$ cat src/rtl/fme_pkg.sv
// fme_pkg: shared pixel width, row geometry and feeder FSM states for the SAD tree datapath (no ports)
package fme_pkg;
    localparam int FME_DATAWIDTH = 8;
    localparam int FME_ROWS = 8;
    localparam int ORG_PIX = 8;
    localparam int CAND_PIX = 9;
    typedef enum logic [1:0] {IDLE, LOAD, FLUSH, DONE} feeder_state_t;
endpackage

$ cat src/rtl/sad_tree_feeder_row_unpack.sv
// row_unpack: splits a packed row (pixel 0 in LSBs) into pixel buses; row_i packed row in, px_o pixel array out
module row_unpack
    import fme_pkg::*;
#(
    parameter int N = ORG_PIX,
    parameter int W = FME_DATAWIDTH
) (
    input  logic [N*W-1:0] row_i,
    output logic [W-1:0]   px_o [N]
);
    for (genvar i = 0; i < N; i++) begin : g_px
        assign px_o[i] = row_i[i*W +: W];
    end
endmodule

$ cat src/rtl/sad_tree_feeder.sv
// sad_tree_feeder: row sequencer feeding the 12-SAD tree; optional 2D right side under SAD_FEEDER_PVSO_EN
// ports: clock/reset (sync, active-high); start/pvso block request; in_valid/in_ready row handshake with
// org_row/a_row/b_row/c_row; registered pixel outputs original_*, original_ante_*, a*/b*/c*; tree controls
// enable_left_side/enable_right_side/enable_out/sel/reset_right_sads; busy and sad_done status
module sad_tree_feeder
    import fme_pkg::*;
#(
    parameter int DATAWIDTH = FME_DATAWIDTH,
    parameter int ROWS      = FME_ROWS,
    parameter int SAD_LAT   = 1
) (
    input  logic                          clock,
    input  logic                          reset,
    input  logic                          start,
    input  logic                          pvso,
    input  logic                          in_valid,
    output logic                          in_ready,
    input  logic [ORG_PIX*DATAWIDTH-1:0]  org_row,
    input  logic [CAND_PIX*DATAWIDTH-1:0] a_row,
    input  logic [CAND_PIX*DATAWIDTH-1:0] b_row,
    input  logic [CAND_PIX*DATAWIDTH-1:0] c_row,
    output logic [DATAWIDTH-1:0]          original_0, original_1, original_2, original_3,
    output logic [DATAWIDTH-1:0]          original_4, original_5, original_6, original_7,
    output logic [DATAWIDTH-1:0]          original_ante_0, original_ante_1, original_ante_2, original_ante_3,
    output logic [DATAWIDTH-1:0]          original_ante_4, original_ante_5, original_ante_6, original_ante_7,
    output logic [DATAWIDTH-1:0]          a0, a1, a2, a3, a4, a5, a6, a7, a8,
    output logic [DATAWIDTH-1:0]          b0, b1, b2, b3, b4, b5, b6, b7, b8,
    output logic [DATAWIDTH-1:0]          c0, c1, c2, c3, c4, c5, c6, c7, c8,
    output logic                          enable_left_side,
    output logic                          enable_right_side,
    output logic                          enable_out,
    output logic                          sel,
    output logic                          reset_right_sads,
    output logic                          busy,
    output logic                          sad_done
);
`ifdef SAD_FEEDER_PVSO_EN
    localparam bit PVSO_EN = 1'b1;
`else
    localparam bit PVSO_EN = 1'b0;
`endif
    localparam int CW = $clog2(ROWS + SAD_LAT + 3);
    localparam logic [CW-1:0] R_LAST = CW'(ROWS - 1);
    localparam logic [CW-1:0] R_END  = CW'(ROWS);
    // FLUSH exits on this count, so sad_done lands SAD_LAT+2 cycles after the last row's outputs
    localparam logic [CW-1:0] F_END  = CW'(SAD_LAT + 1);

    feeder_state_t                 state_q;
    logic [CW-1:0]                 cnt_q;
    logic                          pv_q;
    logic [ORG_PIX*DATAWIDTH-1:0]  org_q, ante_q;
    logic [CAND_PIX*DATAWIDTH-1:0] a_q, b_q, c_q;
    logic [DATAWIDTH-1:0]          org_px [ORG_PIX];
    logic [DATAWIDTH-1:0]          ante_px [ORG_PIX];
    logic [DATAWIDTH-1:0]          a_px [CAND_PIX];
    logic [DATAWIDTH-1:0]          b_px [CAND_PIX];
    logic [DATAWIDTH-1:0]          c_px [CAND_PIX];
    logic                          xfer_d, last_d;

    assign xfer_d = state_q == LOAD && in_valid && in_ready;
    assign last_d = cnt_q == (pv_q ? R_END : R_LAST);

    always_ff @(posedge clock) begin
        if (reset) begin
            state_q           <= IDLE;
            cnt_q             <= '0;
            pv_q              <= 1'b0;
            in_ready          <= 1'b0;
            busy              <= 1'b0;
            sad_done          <= 1'b0;
            enable_left_side  <= 1'b0;
            enable_right_side <= 1'b0;
            enable_out        <= 1'b0;
            sel               <= 1'b0;
            reset_right_sads  <= 1'b0;
            org_q             <= '0;
            ante_q            <= '0;
            a_q               <= '0;
            b_q               <= '0;
            c_q               <= '0;
        end else begin
            enable_left_side  <= 1'b0;
            enable_right_side <= 1'b0;
            enable_out        <= 1'b0;
            sel               <= 1'b0;
            reset_right_sads  <= 1'b0;
            sad_done          <= 1'b0;
            if (xfer_d) begin
                // row ROWS exists only in 2D mode and carries candidates only
                enable_left_side  <= cnt_q != R_END;
                enable_right_side <= pv_q && cnt_q != '0;
                sel               <= cnt_q == '0;
                enable_out        <= cnt_q == R_LAST;
                reset_right_sads  <= pv_q && cnt_q == '0;
                if (cnt_q != R_END) org_q <= org_row;
                ante_q            <= PVSO_EN ? org_q : '0;
                a_q               <= a_row;
                b_q               <= b_row;
                c_q               <= c_row;
            end
            case (state_q)
                IDLE: if (start) begin
                    state_q  <= LOAD;
                    cnt_q    <= '0;
                    pv_q     <= pvso && PVSO_EN;
                    in_ready <= 1'b1;
                    busy     <= 1'b1;
                end
                LOAD: if (xfer_d) begin
                    if (last_d) begin
                        state_q  <= FLUSH;
                        cnt_q    <= '0;
                        in_ready <= 1'b0;
                    end else cnt_q <= cnt_q + 1'b1;
                end
                FLUSH: if (cnt_q == F_END) begin
                    state_q  <= DONE;
                    cnt_q    <= '0;
                    sad_done <= 1'b1;
                end else cnt_q <= cnt_q + 1'b1;
                default: begin
                    state_q <= IDLE;
                    busy    <= 1'b0;
                end
            endcase
        end
    end

    row_unpack #(.N(ORG_PIX),  .W(DATAWIDTH)) u_org  (.row_i(org_q),  .px_o(org_px));
    row_unpack #(.N(ORG_PIX),  .W(DATAWIDTH)) u_ante (.row_i(ante_q), .px_o(ante_px));
    row_unpack #(.N(CAND_PIX), .W(DATAWIDTH)) u_a    (.row_i(a_q),    .px_o(a_px));
    row_unpack #(.N(CAND_PIX), .W(DATAWIDTH)) u_b    (.row_i(b_q),    .px_o(b_px));
    row_unpack #(.N(CAND_PIX), .W(DATAWIDTH)) u_c    (.row_i(c_q),    .px_o(c_px));

    assign original_0 = org_px[0];
    assign original_1 = org_px[1];
    assign original_2 = org_px[2];
    assign original_3 = org_px[3];
    assign original_4 = org_px[4];
    assign original_5 = org_px[5];
    assign original_6 = org_px[6];
    assign original_7 = org_px[7];
    assign original_ante_0 = ante_px[0];
    assign original_ante_1 = ante_px[1];
    assign original_ante_2 = ante_px[2];
    assign original_ante_3 = ante_px[3];
    assign original_ante_4 = ante_px[4];
    assign original_ante_5 = ante_px[5];
    assign original_ante_6 = ante_px[6];
    assign original_ante_7 = ante_px[7];
    assign a0 = a_px[0];
    assign a1 = a_px[1];
    assign a2 = a_px[2];
    assign a3 = a_px[3];
    assign a4 = a_px[4];
    assign a5 = a_px[5];
    assign a6 = a_px[6];
    assign a7 = a_px[7];
    assign a8 = a_px[8];
    assign b0 = b_px[0];
    assign b1 = b_px[1];
    assign b2 = b_px[2];
    assign b3 = b_px[3];
    assign b4 = b_px[4];
    assign b5 = b_px[5];
    assign b6 = b_px[6];
    assign b7 = b_px[7];
    assign b8 = b_px[8];
    assign c0 = c_px[0];
    assign c1 = c_px[1];
    assign c2 = c_px[2];
    assign c3 = c_px[3];
    assign c4 = c_px[4];
    assign c5 = c_px[5];
    assign c6 = c_px[6];
    assign c7 = c_px[7];
    assign c8 = c_px[8];
endmodule

$ cat config.mk
export PLATFORM = asap7
export DESIGN_NAME = sad_tree_feeder
export DESIGN_NICKNAME = d
export VERILOG_FILES = /design/src/rtl/fme_pkg.sv /design/src/rtl/sad_tree_feeder_row_unpack.sv /design/src/rtl/sad_tree_feeder.sv
export SDC_FILE = /design/constraint.sdc
export NUM_CORES = 1
export LEC_CHECK = 0
export BUFFER_PORTS_ARGS = -buffer_cell BUFx2_ASAP7_75t_R
export CAP_MARGIN = 20
export CORE_AREA = 1 1 20.9 21.1
export CORNER = TC
export CTS_BUF_LIST = BUFx8_ASAP7_75t_R
export DETAILED_ROUTE_END_ITERATION = 7
export DIE_AREA = 0 0 21.9 22.1
export PLACE_DENSITY = 0.77
export SKIP_CTS_REPAIR_TIMING = 1
export SLEW_MARGIN = 20
export SYNTH_ARGS = -nofsm -noshare
export SYNTH_HDL_FRONTEND = slang
export SYNTH_SLANG_ARGS = --single-unit
$ cat constraint.sdc
# times in ps, capacitances in fF
create_clock -name clock -period 420 [get_ports clock]
set_input_delay 21 -clock clock [delete_from_list [all_inputs] [get_ports clock]]
set_output_delay 21 -clock clock [all_outputs]
set_load 2 [all_outputs]
# Yosys cells after proc, flatten, opt, wreduce, memory -nomap -nowiden
# Cells that the tools add are included.
[classes] add_sub_neg=1 eq_ne=9 n_mux=16 n_bitwise=3 n_reduce_logical=14
[op_table] cell="two-way mux 4 bit" count=4
[op_table] cell="case mux 4 bit (3 select lines)" count=1
[op_table] cell="two-way mux 2 bit" count=4
[op_table] cell="!= test 2 bit, second input constant" count=4
[op_table] cell="AND reduction 4 bit" count=2
[op_table] cell="case mux 2 bit (3 select lines)" count=1
[op_table] cell="OR reduction 2 bit" count=3
[op_table] cell="adder 4 x 1 -> 4 bit, second input constant" count=1
[op_table] cell="equality test 4 x 2 -> 1 bit, second input constant" count=1
[op_table] cell="equality test 4 x 3 -> 1 bit, second input constant" count=1
[op_table] cell="zero test 4 bit" count=1
[op_table] cell="two-way mux 1 bit" count=4
[op_table] cell="!= test 4 bit, second input constant" count=1
[op_table] cell="case mux 1 bit (2 select lines)" count=2
[op_table] cell="AND reduction 2 bit" count=2
[op_table] cell="inverter 1 bit" count=3
[op_table] cell="AND reduction 3 bit" count=1
[op_table] cell="nonzero test 3 bit" count=1
[op_table] cell="equality test 2 x 1 -> 1 bit, second input constant" count=1
[op_table] cell="equality test 2 bit, second input constant" count=1
[op_table] cell="logical AND 1 bit" count=2
[op_table] cell="zero test 2 bit" count=1
[op_table] cell="nonzero test 2 bit" count=1
[word_totals] regBits=292 word_cells=55

# Longest topological paths before layout
# Gate-level depths: netlist (run 1).
[logic_depth] word_depth=5 ltp_mapped=7 depth_no_buf=5

# Hierarchy
# From an unflattened synthesis (run 1), not the netlist that was laid out.
[unflattened] cells_unflattened=1653 hier_area_um2=196.655
[modules_own_cells] module="sad_tree_feeder" n_inst=1 cells_each=1309 area_per_inst_um2=171.577
[modules_own_cells] module="row_unpack (u_a ...)" n_inst=3 cells_each=72 area_per_inst_um2=5.249
[modules_own_cells] module="row_unpack (u_ante ...)" n_inst=2 cells_each=64 area_per_inst_um2=4.666

# Worst setup path before layout (run 1)
# OpenSTA, ideal clock, no wires.
[synth_timing] kind="flip-flop to flip-flop" from="register in_ready" to="register cnt_q[1]" setup_time_ps=21.5 arrival_ps=237.7 t_required_ps=398.5 setup_slack_ps=160.8 stages_incl_launch_ff=8 path_buffers=2 period_less_slack_ps=259.2 cell_sequence="DFFHQNx1 INVx2 AND4x1 BUFx4f BUFx6f NOR2x2 OR5x1 NAND3x1"
[synth_via] elab_chain_len=3
[synth_rtl] element="start, declared" line_no="sad_tree_feeder.sv:17" rtl="output logic in_ready,"
[synth_rtl] element="start signal, assigned" line_no="sad_tree_feeder.sv:68" rtl="in_ready <= 1'b0;"
[synth_rtl] element="start signal, assigned" line_no="sad_tree_feeder.sv:106" rtl="in_ready <= 1'b1;"
[synth_rtl] element="start signal, assigned" line_no="sad_tree_feeder.sv:113" rtl="in_ready <= 1'b0;"
[synth_rtl] element="logical AND 1 bit" line_no="sad_tree_feeder.sv:60" rtl="assign xfer_d = state_q == LOAD && in_valid && in_ready;"
[synth_rtl] element="!= test 2 bit (no line)"
[synth_rtl] element="AND reduction 3 bit (no line)"
[synth_rtl] element="end signal, assigned" line_no="sad_tree_feeder.sv:114" rtl="end else cnt_q <= cnt_q + 1'b1;"
[synth_rtl] element="end signal, assigned" line_no="sad_tree_feeder.sv:120" rtl="end else cnt_q <= cnt_q + 1'b1;"
[synth_rtl] element="end, declared" line_no="sad_tree_feeder.sv:49" rtl="logic [CW-1:0] cnt_q;"
# Every way passes these cells.
# A chain may end at the register's enable or synchronous reset.

# Final worst setup path (run 1)
[layout_timing] from="register state_q[1]" to="register c_q[63]"
[layout_via] elab_chain_len=3
[layout_rtl] element="start, declared" line_no="sad_tree_feeder.sv:48" rtl="feeder_state_t state_q;"
[layout_rtl] element="start signal, assigned" line_no="sad_tree_feeder.sv:65" rtl="state_q <= IDLE;"
[layout_rtl] element="start signal, assigned" line_no="sad_tree_feeder.sv:103" rtl="state_q <= LOAD;"
[layout_rtl] element="start signal, assigned" line_no="sad_tree_feeder.sv:111" rtl="state_q <= FLUSH;"
[layout_rtl] element="equality test 2 x 1 -> 1 bit" line_no="sad_tree_feeder.sv:60"
[layout_rtl] element="logical AND 1 bit (2 in series)" line_no="sad_tree_feeder.sv:60"
[layout_rtl] element="end signal, assigned" line_no="sad_tree_feeder.sv:99" rtl="c_q <= c_row;"
[layout_rtl] element="end, declared" line_no="sad_tree_feeder.sv:52" rtl="logic [CAND_PIX*DATAWIDTH-1:0] a_q, b_q, c_q;"
# Every way passes these cells.

==> flow_summary_export.csv, run 1 <==
group,metric,value,unit
synthesis,synth-compound-area-share,22.6,%
cts,cts_buffer_depth,3,
synthesis,ys_top_cells_by_area,"DFFHQNx1 48%, OA211x2 19%, OR2x2 11%",
placed_design,dpl.cell_count,2009,
floorplan,die_area,484,um^2
synthesis,synth_xor_xnor_area_share,0,%
cts,cts_tree,"done",
floorplan,start_util,44.4,%
grt,grt_overflow,0,
synthesis,syn_avg_cell_area,0.128,um^2
sta,setup_viol,0,
worst_setup_path,crit_fanout,26,
synthesis,yosysWarningCount,1,
worst_setup_path,r2r_start,"state_q[1]",
worst_setup_path,crit_chain,"INVx2, OR4x1, BUFx3, OR2x2, OA211x2",
drt,routed_via_density,6.64,
final_layout,finalInstanceArea,249,um^2
floorplan,core.rowCount,74,
sta,finalCritPeriodShare,80.9,%
sta,post-route-min-period,340,ps
drt,wl_per_cell,2.14,um
pwr,ir_worst_vdd,2940,uV
hold_path,worst_hold_path_type,"input port to register",
sta,relSlewSlack,26.8,%
worst_setup_path,critPathRequiredTime,494,ps
drt,drt_iter0_markers,330,
floorplan,core-area,397,um^2
drt,drt-total-wl,5270,um
synthesis,synth-simple-area-share,13.0,%
grt,grt.total_usage,10.9,%
placed_design,io_buffers,569,
synthesis,synthFlopType,"DFFHQNx1",
worst_setup_path,slowest_stage,"OR4x1",
worst_setup_path,cp-end-kind,"register",
synthesis,synthDominantCellAreaShare,48.3,%
pwr,power.total,1.84,mW
cts,cts_buffers,36,
sta,setup_tns,0,ps
synthesis,synth.most_common_cell,"INVx1",
final_layout,finish.net_count,2576,
synthesis,synth_area_leader_cell,"DFFHQNx1",
floorplan,io_pins,637,
worst_setup_path,path_depth,5,
synthesis,ys_ff_latch,292,
worst_setup_path,critPathMaxStageDelay,94,ps
synthesis,synth_common_cells,"293 x INVx1, 292 x DFFHQNx1, 282 x OA211x2",
synthesis,synth_adder_area_share,0,%
cts,worstSkewPairLatency,83,ps
worst_setup_path,critPathCapture,"c_q[63]",
grt,grt_pass1_wl,6820,um
placed_design,place_congestion,0.594,
cts,root_buffer,"BUFx8",
final_layout,fill_cells,1601,
worst_setup_path,reg2reg_depth,5,
placed_design,place_area,212,um^2
worst_setup_path,crit_path_start,"state_q[1]",
worst_setup_path,timing.critical_path.buf_inv,2,
sta,drv_slew,0,
worst_setup_path,r2r-end,"c_q[63]",
worst_setup_path,regToRegSetupSlack,80,ps
grt,grt_pass1_vias,13300,
job,cap_violations,0,
worst_setup_path,worstSetupPathType,"register to register",
final_layout,n_antenna_cell,0,
status,status,"finished clean",
sta,fmax,2940,MHz
cts,clkSinkCount,292,
drt,drc_errors,0,
synthesis,synth-async-reset-ratio,0,%
synthesis,netlist_area,176,um^2
floorplan,dieHeight,22.1,um
final_layout,areaGrowthSynthToFinish,41.5,%
placed_design,dp_hpwl,3370,um
drt,vias,16300,
sta,worst_slew_pin_slew,234,ps
cts,htreeDepth,2,
pwr,p_leak,266,nW
floorplan,fp.dieW,21.9,um
final_layout,final_cells,2458,
synthesis,syn_inst,1373,
synthesis,synth_comb_area_leader,"compound AO/OA/AOI/OAI gates",
pwr,p_per_area,7400,mW/mm^2
sta,hold_violations,0,
worst_setup_path,worst_ep_arrival_time,413,ps
sta,rsz0062_at_grt,"no",
cts,clk_pin_slew_worst_paths,16,ps
worst_setup_path,start_kind,"register",
drt,ant_nets,0,
grt,grt_max_degree,108,
sta,fin_skew,5.39,ps
final_layout,drive_above_1_share,66.9,%
synthesis,synthDistinctLibCells,28,
synthesis,yosysSeqAreaShare,48.3,%
drt,dr.pass1.iters,4,
worst_setup_path,crit_family,"simple AND/OR/NAND/NOR gates",
cell usage in the layout (no fill, tap or decap), types with 2 or more instances in the layout:
cell and instances:
NAND2x1 3, BUFx8 44, INVx3 2, BUFx6f 10, OA21x2 4, DFFHQNx1 292
BUFx3 13, AO21x1 66, INVx2 2, AND3x1 5, OR4x1 7, OA211x2 282
NOR2x1 2, OR3x1 6, BUFx2 961, AOI21x1 2, NAND3x1 2, OR2x2 217
BUFx10 2, AND4x1 4, AND5x1 2, TIELOx1 66, INVx1 303, AND2x2 7
per-stage QoR:
stage / hold WS [ps] / utilization, % / setup WS (ps)
6_report: 5.25 / 62.8 / 80.4
5_1_grt: 0.182 / 62.8 / 67.6
3_5_place_dp: 50.1 / 53.5 / 86.0
2_1_floorplan: 40.4 / - / 161
3_3_place_gp: 48.1 / 53.5 / 84.0
4_1_cts: -41.4 / 55.6 / 79.3
worst min path at each step:
stage | from | to | slack (ps) | cells past startpoint
2_1_floorplan | org_row[0] | org_q[0] | 40 | 1
3_3_place_gp | reset | cnt_q[0] | 48 | 2
3_5_place_dp | reset | cnt_q[0] | 50 | 2
4_1_cts | reset | cnt_q[0] | -41 | 2
5_1_grt | org_row[47] | org_q[47] | 0.2 | 4
6_report | org_row[55] | org_q[55] | 5 | 4
where the power goes:
group          total (mW)  leakage (nW)  switching [mW]  internal (mW)
logic               0.302           190           0.135          0.166
registers           0.892          64.4          0.0108          0.881
clock network       0.651          10.9           0.291          0.360
routing by layer:
layer / global-route usage, % / routed length, um / vias up / part of all wire (%)
M1: - / - / 6126 / -
M2: 22.2 / 1660 / 8191 / 32
M3: 18.9 / 2410 / 1556 / 46
M4: 6.90 / 809 / 441 / 15
M5: 6.27 / 388 / 2 / 7.4
M6: 0 / 0 / 0 / 0
M7: 0 / 0 / - / 0
cell families after synthesis:
family / after synthesis
buffers and inverters: 466
DFF: 292
other: 1
AOI/OAI and AO/OA: 357
and+or+nand+nor: 257
tightest hold or removal path: stages:
cell and delay, ps:
BUFx2 15, BUFx2 17, BUFx2 17, OA211x2 30
final cells by class:
type	instances	area (um^2)	area share [%]
flip-flops and latches	292	85.1	34.1
repair buffers	986	73.1	29.3
multi-input cells	614	62.7	25.1
inverters	295	13.0	5.20
clock buffers	44	7.70	3.09
well taps	148	4.32	1.73
tie cells	66	2.89	1.16
clock inverters	13	0.627	0.251
flip-flops by register name, summed over array words and instances, names as in the netlist:
signal,count
org_q,64
b_q,72
sel,1
c_q,72
a_q,72
busy,1
cnt_q,4
sad_done,1
state_q,2
enable_left_side,1
enable_out,1
in_ready,1
Power figures use the tool's default switching activity.
==> inputs of run 2 (changes only) <==
CORE_AREA = default   (was 1 1 20.9 21.1)
CORE_UTILIZATION = 45   (was default)
DIE_AREA = default   (was 0 0 21.9 22.1)
PLACE_DENSITY = 0.8   (was 0.77)
clock period = 300 ps   (was 420 ps; I/O delays follow)
==> flow_summary_export.csv, run 2 (synthesis results as in run 1) <==
group,metric,value,unit
status,status,"finished, violations left",
status,violations,"negative hold slack",
sta,setup_tns,0,ps
cts,cts_buffers,36,
sta,holdWs,-12.2,ps
pwr,ir_worst_vdd,3810,uV
worst_setup_path,slowest_stage,"DFFHQNx1",
cts,clk_pin_slew_worst_paths,15,ps
cts,cts_tree,"done",
sta,fmax,3390,MHz
floorplan,io_pins,637,
pwr,p_per_area,10100,mW/mm^2
drt,ant_nets,0,
worst_setup_path,worstSetupPathType,"register to register",
worst_setup_path,crit_family,"buffers and inverters",
drt,drt_iter0_markers,416,
grt,grt_overflow,0,
worst_setup_path,critPathRequiredTime,368,ps
worst_setup_path,crit_fanout,47,
cts,cts_buffer_depth,3,
worst_setup_path,timing.critical_path.buf_inv,4,
sta,rsz0062_at_grt,"no",
drt,dr.pass1.iters,4,
pwr,p_leak,270,nW
grt,grt_pass1_wl,6940,um
final_layout,multi_input_area,62.7,um^2
sta,worst_slew_pin_slew,131,ps
worst_setup_path,critPathMaxStageDelay,67,ps
floorplan,die_area,475,um^2
worst_setup_path,crit_chain,"INVx2, AND4x1, BUFx6f, BUFx6f, AO21x1, OA211x2, BUFx2",
final_layout,final_cell_mix,"984 x BUFx2, 301 x INVx1, 292 x DFFHQNx1",
final_layout,final_common_cell,"BUFx2",
hold_path,worst_hold_path_type,"input port to register",
cts,worstSkewPairLatency,82,ps
final_layout,n_antenna_cell,0,
grt,grt_pass1_vias,13400,
worst_setup_path,cp_common_cell,"BUFx6f",
floorplan,core.rowCount,73,
sta,fin_skew,5.26,ps
sta,finalCritPeriodShare,98.4,%
job,cap_violations,0,
drt,routed_via_density,6.78,
drt,wl_m2,1700,um
drt,m4_length,1000,um
worst_setup_path,worst_ep_arrival_time,363,ps
final_layout,fill_cells,1463,
sta,relSlewSlack,58.9,%
final_layout,finish.net_count,2608,
placed_design,io_buffers,569,
drt,drt-total-wl,5750,um
final_layout,drive_above_1_share,67.4,%
sta,setup_viol,0,
cts,clkSinkCount,292,
floorplan,fp.dieW,21.8,um
drt,wl_per_cell,2.31,um
placed_design,place_congestion,0.601,
drt,drc_errors,0,
worst_setup_path,start_kind,"register",
final_layout,areaGrowthSynthToFinish,42.6,%
floorplan,dieHeight,21.8,um
sta,hold_violations,84,
sta,post-route-min-period,295,ps
sta,drv_slew,0,
drt,vias,16900,
drt,m3_length,2670,um
grt,grt.total_usage,11.2,%
grt,grt_max_degree,58,
cts,root_buffer,"BUFx8",
placed_design,dp_hpwl,3490,um
final_layout,seq_area,85.1,um^2
final_layout,largestRegisters,"a_q x72, b_q x72, c_q x72",
floorplan,core-area,390,um^2
floorplan,start_util,45.2,%
worst_setup_path,cp-end-kind,"register",
cts,htreeDepth,2,
## run 2: cell type report
cell class,instances,area share (%)
timing repair buffer,1018,30.1
multi-input combinational,614,24.9
inverter,295,5.16
clock inverter,15,0.302
clock buffer,40,2.78
sequential,292,33.9
tap,146,1.69
tie,66,1.15
## run 2: per-layer routing
metal / part of all wire (%) / track usage (%)
M2: 30 / 22.1
M3: 46 / 19.4
M4: 17 / 8.89
M5: 6.5 / 5.57
M6: 0 / 0
M7: 0 / 0
## run 2: tightest hold or removal path: cells and delay by family
kind                   cells  cell delay [ps]
AO/OA/AOI/OAI              1               22
AND/OR/NAND/NOR            1               17
buffers and inverters      1               13
## run 2: per-stage QoR
step	cells	util (%)	total power [mW]	instance area, um^2	setup slack [ps]
floorplan	1438	-	1.50	179	40.8
global placement	2016	54.8	1.61	213	23.5
detailed placement	2016	54.8	1.61	213	21.1
CTS	2071	56.8	2.44	221	15.7
global route	2486	64.5	2.61	251	1.98
finish	2486	64.5	2.55	251	4.91
## run 2: report_power, final
part	internal, mW	total, mW	leakage (nW)	switching (mW)
clock network	0.461	0.871	10.1	0.410
registers	1.23	1.25	64.4	0.0154
logic	0.236	0.431	195	0.195
## run 2: worst paths after layout
check	start	endpoint	slack (ps)	cells after the start
min	b_row[14]	b_q[14]	-12	3
max	in_ready	org_q[47]	5	7
min reg2reg	a_q[48]	a_q[48]	76	2
max reg2reg	in_ready	org_q[47]	5	7
==> inputs of run 3 (changes only) <==
SETUP_SLACK_MARGIN = 10.0   (was default)
==> flow_summary_export.csv, run 3 (synthesis results as in run 1) <==
group,metric,value,unit
status,violations,"negative hold slack",
cts,clk_pin_slew_worst_paths,15,ps
drt,dr.pass1.iters,4,
drt,drt_iter0_markers,409,
final_layout,fill_cells,1425,
worst_setup_path,slowest_stage,"DFFHQNx1",
grt,grt_use_m2,22.1,%
floorplan,core.rowCount,73,
grt,grt_util_m4,8.89,%
cts,clkSinkCount,292,
placed_design,place_congestion,0.601,
floorplan,die_area,475,um^2
placed_design,io_buffers,569,
hold_path,worst_hold_path_type,"input port to register",
final_layout,n_antenna_cell,0,
drt,drt-total-wl,5590,um
worst_setup_path,cp-end-kind,"register",
worst_setup_path,cp_common_cell,"BUFx6f",
cts,cts_buffer_depth,3,
sta,setup_tns,0,ps
sta,finalCritPeriodShare,94.4,%
grt,top_usage_layer,"M2",
worst_setup_path,critPathMaxStageDelay,67,ps
drt,ant_nets,0,
sta,hold_violations,71,
cts,cts_tree,"done",
status,status,"finished, violations left",
cts,htreeDepth,2,
cts,cts_buffers,36,
drt,routed_via_density,6.73,
sta,setup_viol,0,
grt,grt_overflow,0,
worst_setup_path,worst_ep_arrival_time,359,ps
worst_setup_path,worstSetupPathType,"register to register",
grt,grt.total_usage,11.2,%
grt,grt_pass1_wl,6940,um
sta,fmax,3530,MHz
drt,drc_errors,0,
sta,holdWs,-12.3,ps
job,cap_violations,0,
final_layout,areaGrowthSynthToFinish,42.7,%
sta,post-route-min-period,283,ps
grt,grt_pass1_vias,13400,
sta,relSlewSlack,65.3,%
floorplan,fp.dieW,21.8,um
pwr,p_per_area,10100,mW/mm^2
drt,wl_per_cell,2.25,um
grt,grt_max_degree,58,
placed_design,dp_hpwl,3490,um
floorplan,core-area,390,um^2
final_layout,final_common_cell,"BUFx2",
floorplan,dieHeight,21.8,um
pwr,ir_worst_vdd,3390,uV
final_layout,final_cells,2487,
worst_setup_path,critPathRequiredTime,376,ps
worst_setup_path,start_kind,"register",
sta,fin_skew,5.62,ps
final_layout,finish.net_count,2609,
final_layout,final_cell_mix,"984 x BUFx2, 301 x INVx1, 292 x DFFHQNx1",
cts,root_buffer,"BUFx8",
final_layout,drive_above_1_share,67.4,%
sta,worst_slew_pin_slew,111,ps
cts,worstSkewPairLatency,82,ps
floorplan,io_pins,637,
sta,drv_slew,0,
final_layout,largestRegisters,"a_q x72, b_q x72, c_q x72",
sta,rsz0062_at_grt,"no",
grt,use_m3,19.4,%
floorplan,start_util,45.2,%
pwr,p_leak,269,nW
placed_design,dpl.cell_count,2016,
worst_setup_path,crit_fanout,41,
drt,vias,16700,
worst_setup_path,crit_chain,"INVx2, AND4x1, BUFx6f, NAND2x1, BUFx6f, OA211x2, BUFx2",
[run 3: where the power goes]
part | switching, mW | internal (mW)
Combinational | 0.194 | 0.237
Sequential | 0.0150 | 1.23
Clock | 0.405 | 0.461
[run 3: metrics by stage]
| step | utilization (%) | hold WS (ps) | power, mW | cell area (um^2) | setup WS (ps) |
|---|---|---|---|---|---|
| 3_3_place_gp | 54.8 | 41.6 | 1.61 | 213 | 23.5 |
| 6_report | 64.6 | -12.3 | 2.55 | 252 | 16.8 |
| 3_5_place_dp | 54.8 | 42.1 | 1.61 | 213 | 21.1 |
| 4_1_cts | 56.8 | -47.8 | 2.44 | 221 | 15.7 |
| 2_1_floorplan | - | 34.4 | 1.50 | 179 | 40.8 |
| 5_1_grt | 64.6 | -17.4 | 2.61 | 252 | 9.48 |
[run 3: final timing paths]
path,startpoint,endpoint,slack [ps],depth (start not counted)
min reg2reg,a_q[24],a_q[24],76,2
min,a_row[65],a_q[65],-12,3
max,in_ready,org_q[60],17,7
max reg2reg,in_ready,org_q[60],17,7
[run 3: cell type report]
class	count	area [um^2]	area share [%]
flip-flops and latches	292	85.1	33.8
repair buffers	1019	75.9	30.2
multi-input cells	614	62.7	24.9
inverters	295	13.0	5.16
clock buffers	40	7.00	2.78
well taps	146	4.26	1.69
tie cells	66	2.89	1.15
clock inverters	15	0.758	0.301
[run 3: critical path: cells and delay by family, from the launching register on]
family	cells	cell delay, ps
and+or+nand+nor	2	56
DFF	1	67
buffers and inverters	4	98
AOI/OAI and AO/OA	1	45
[run 3: routing by layer]
metal,routed length (um),vias up
M7,0,-
M6,0,0
M5,339,0
M4,987,401
M3,2600,1762
M2,1660,8374
M1,-,6190
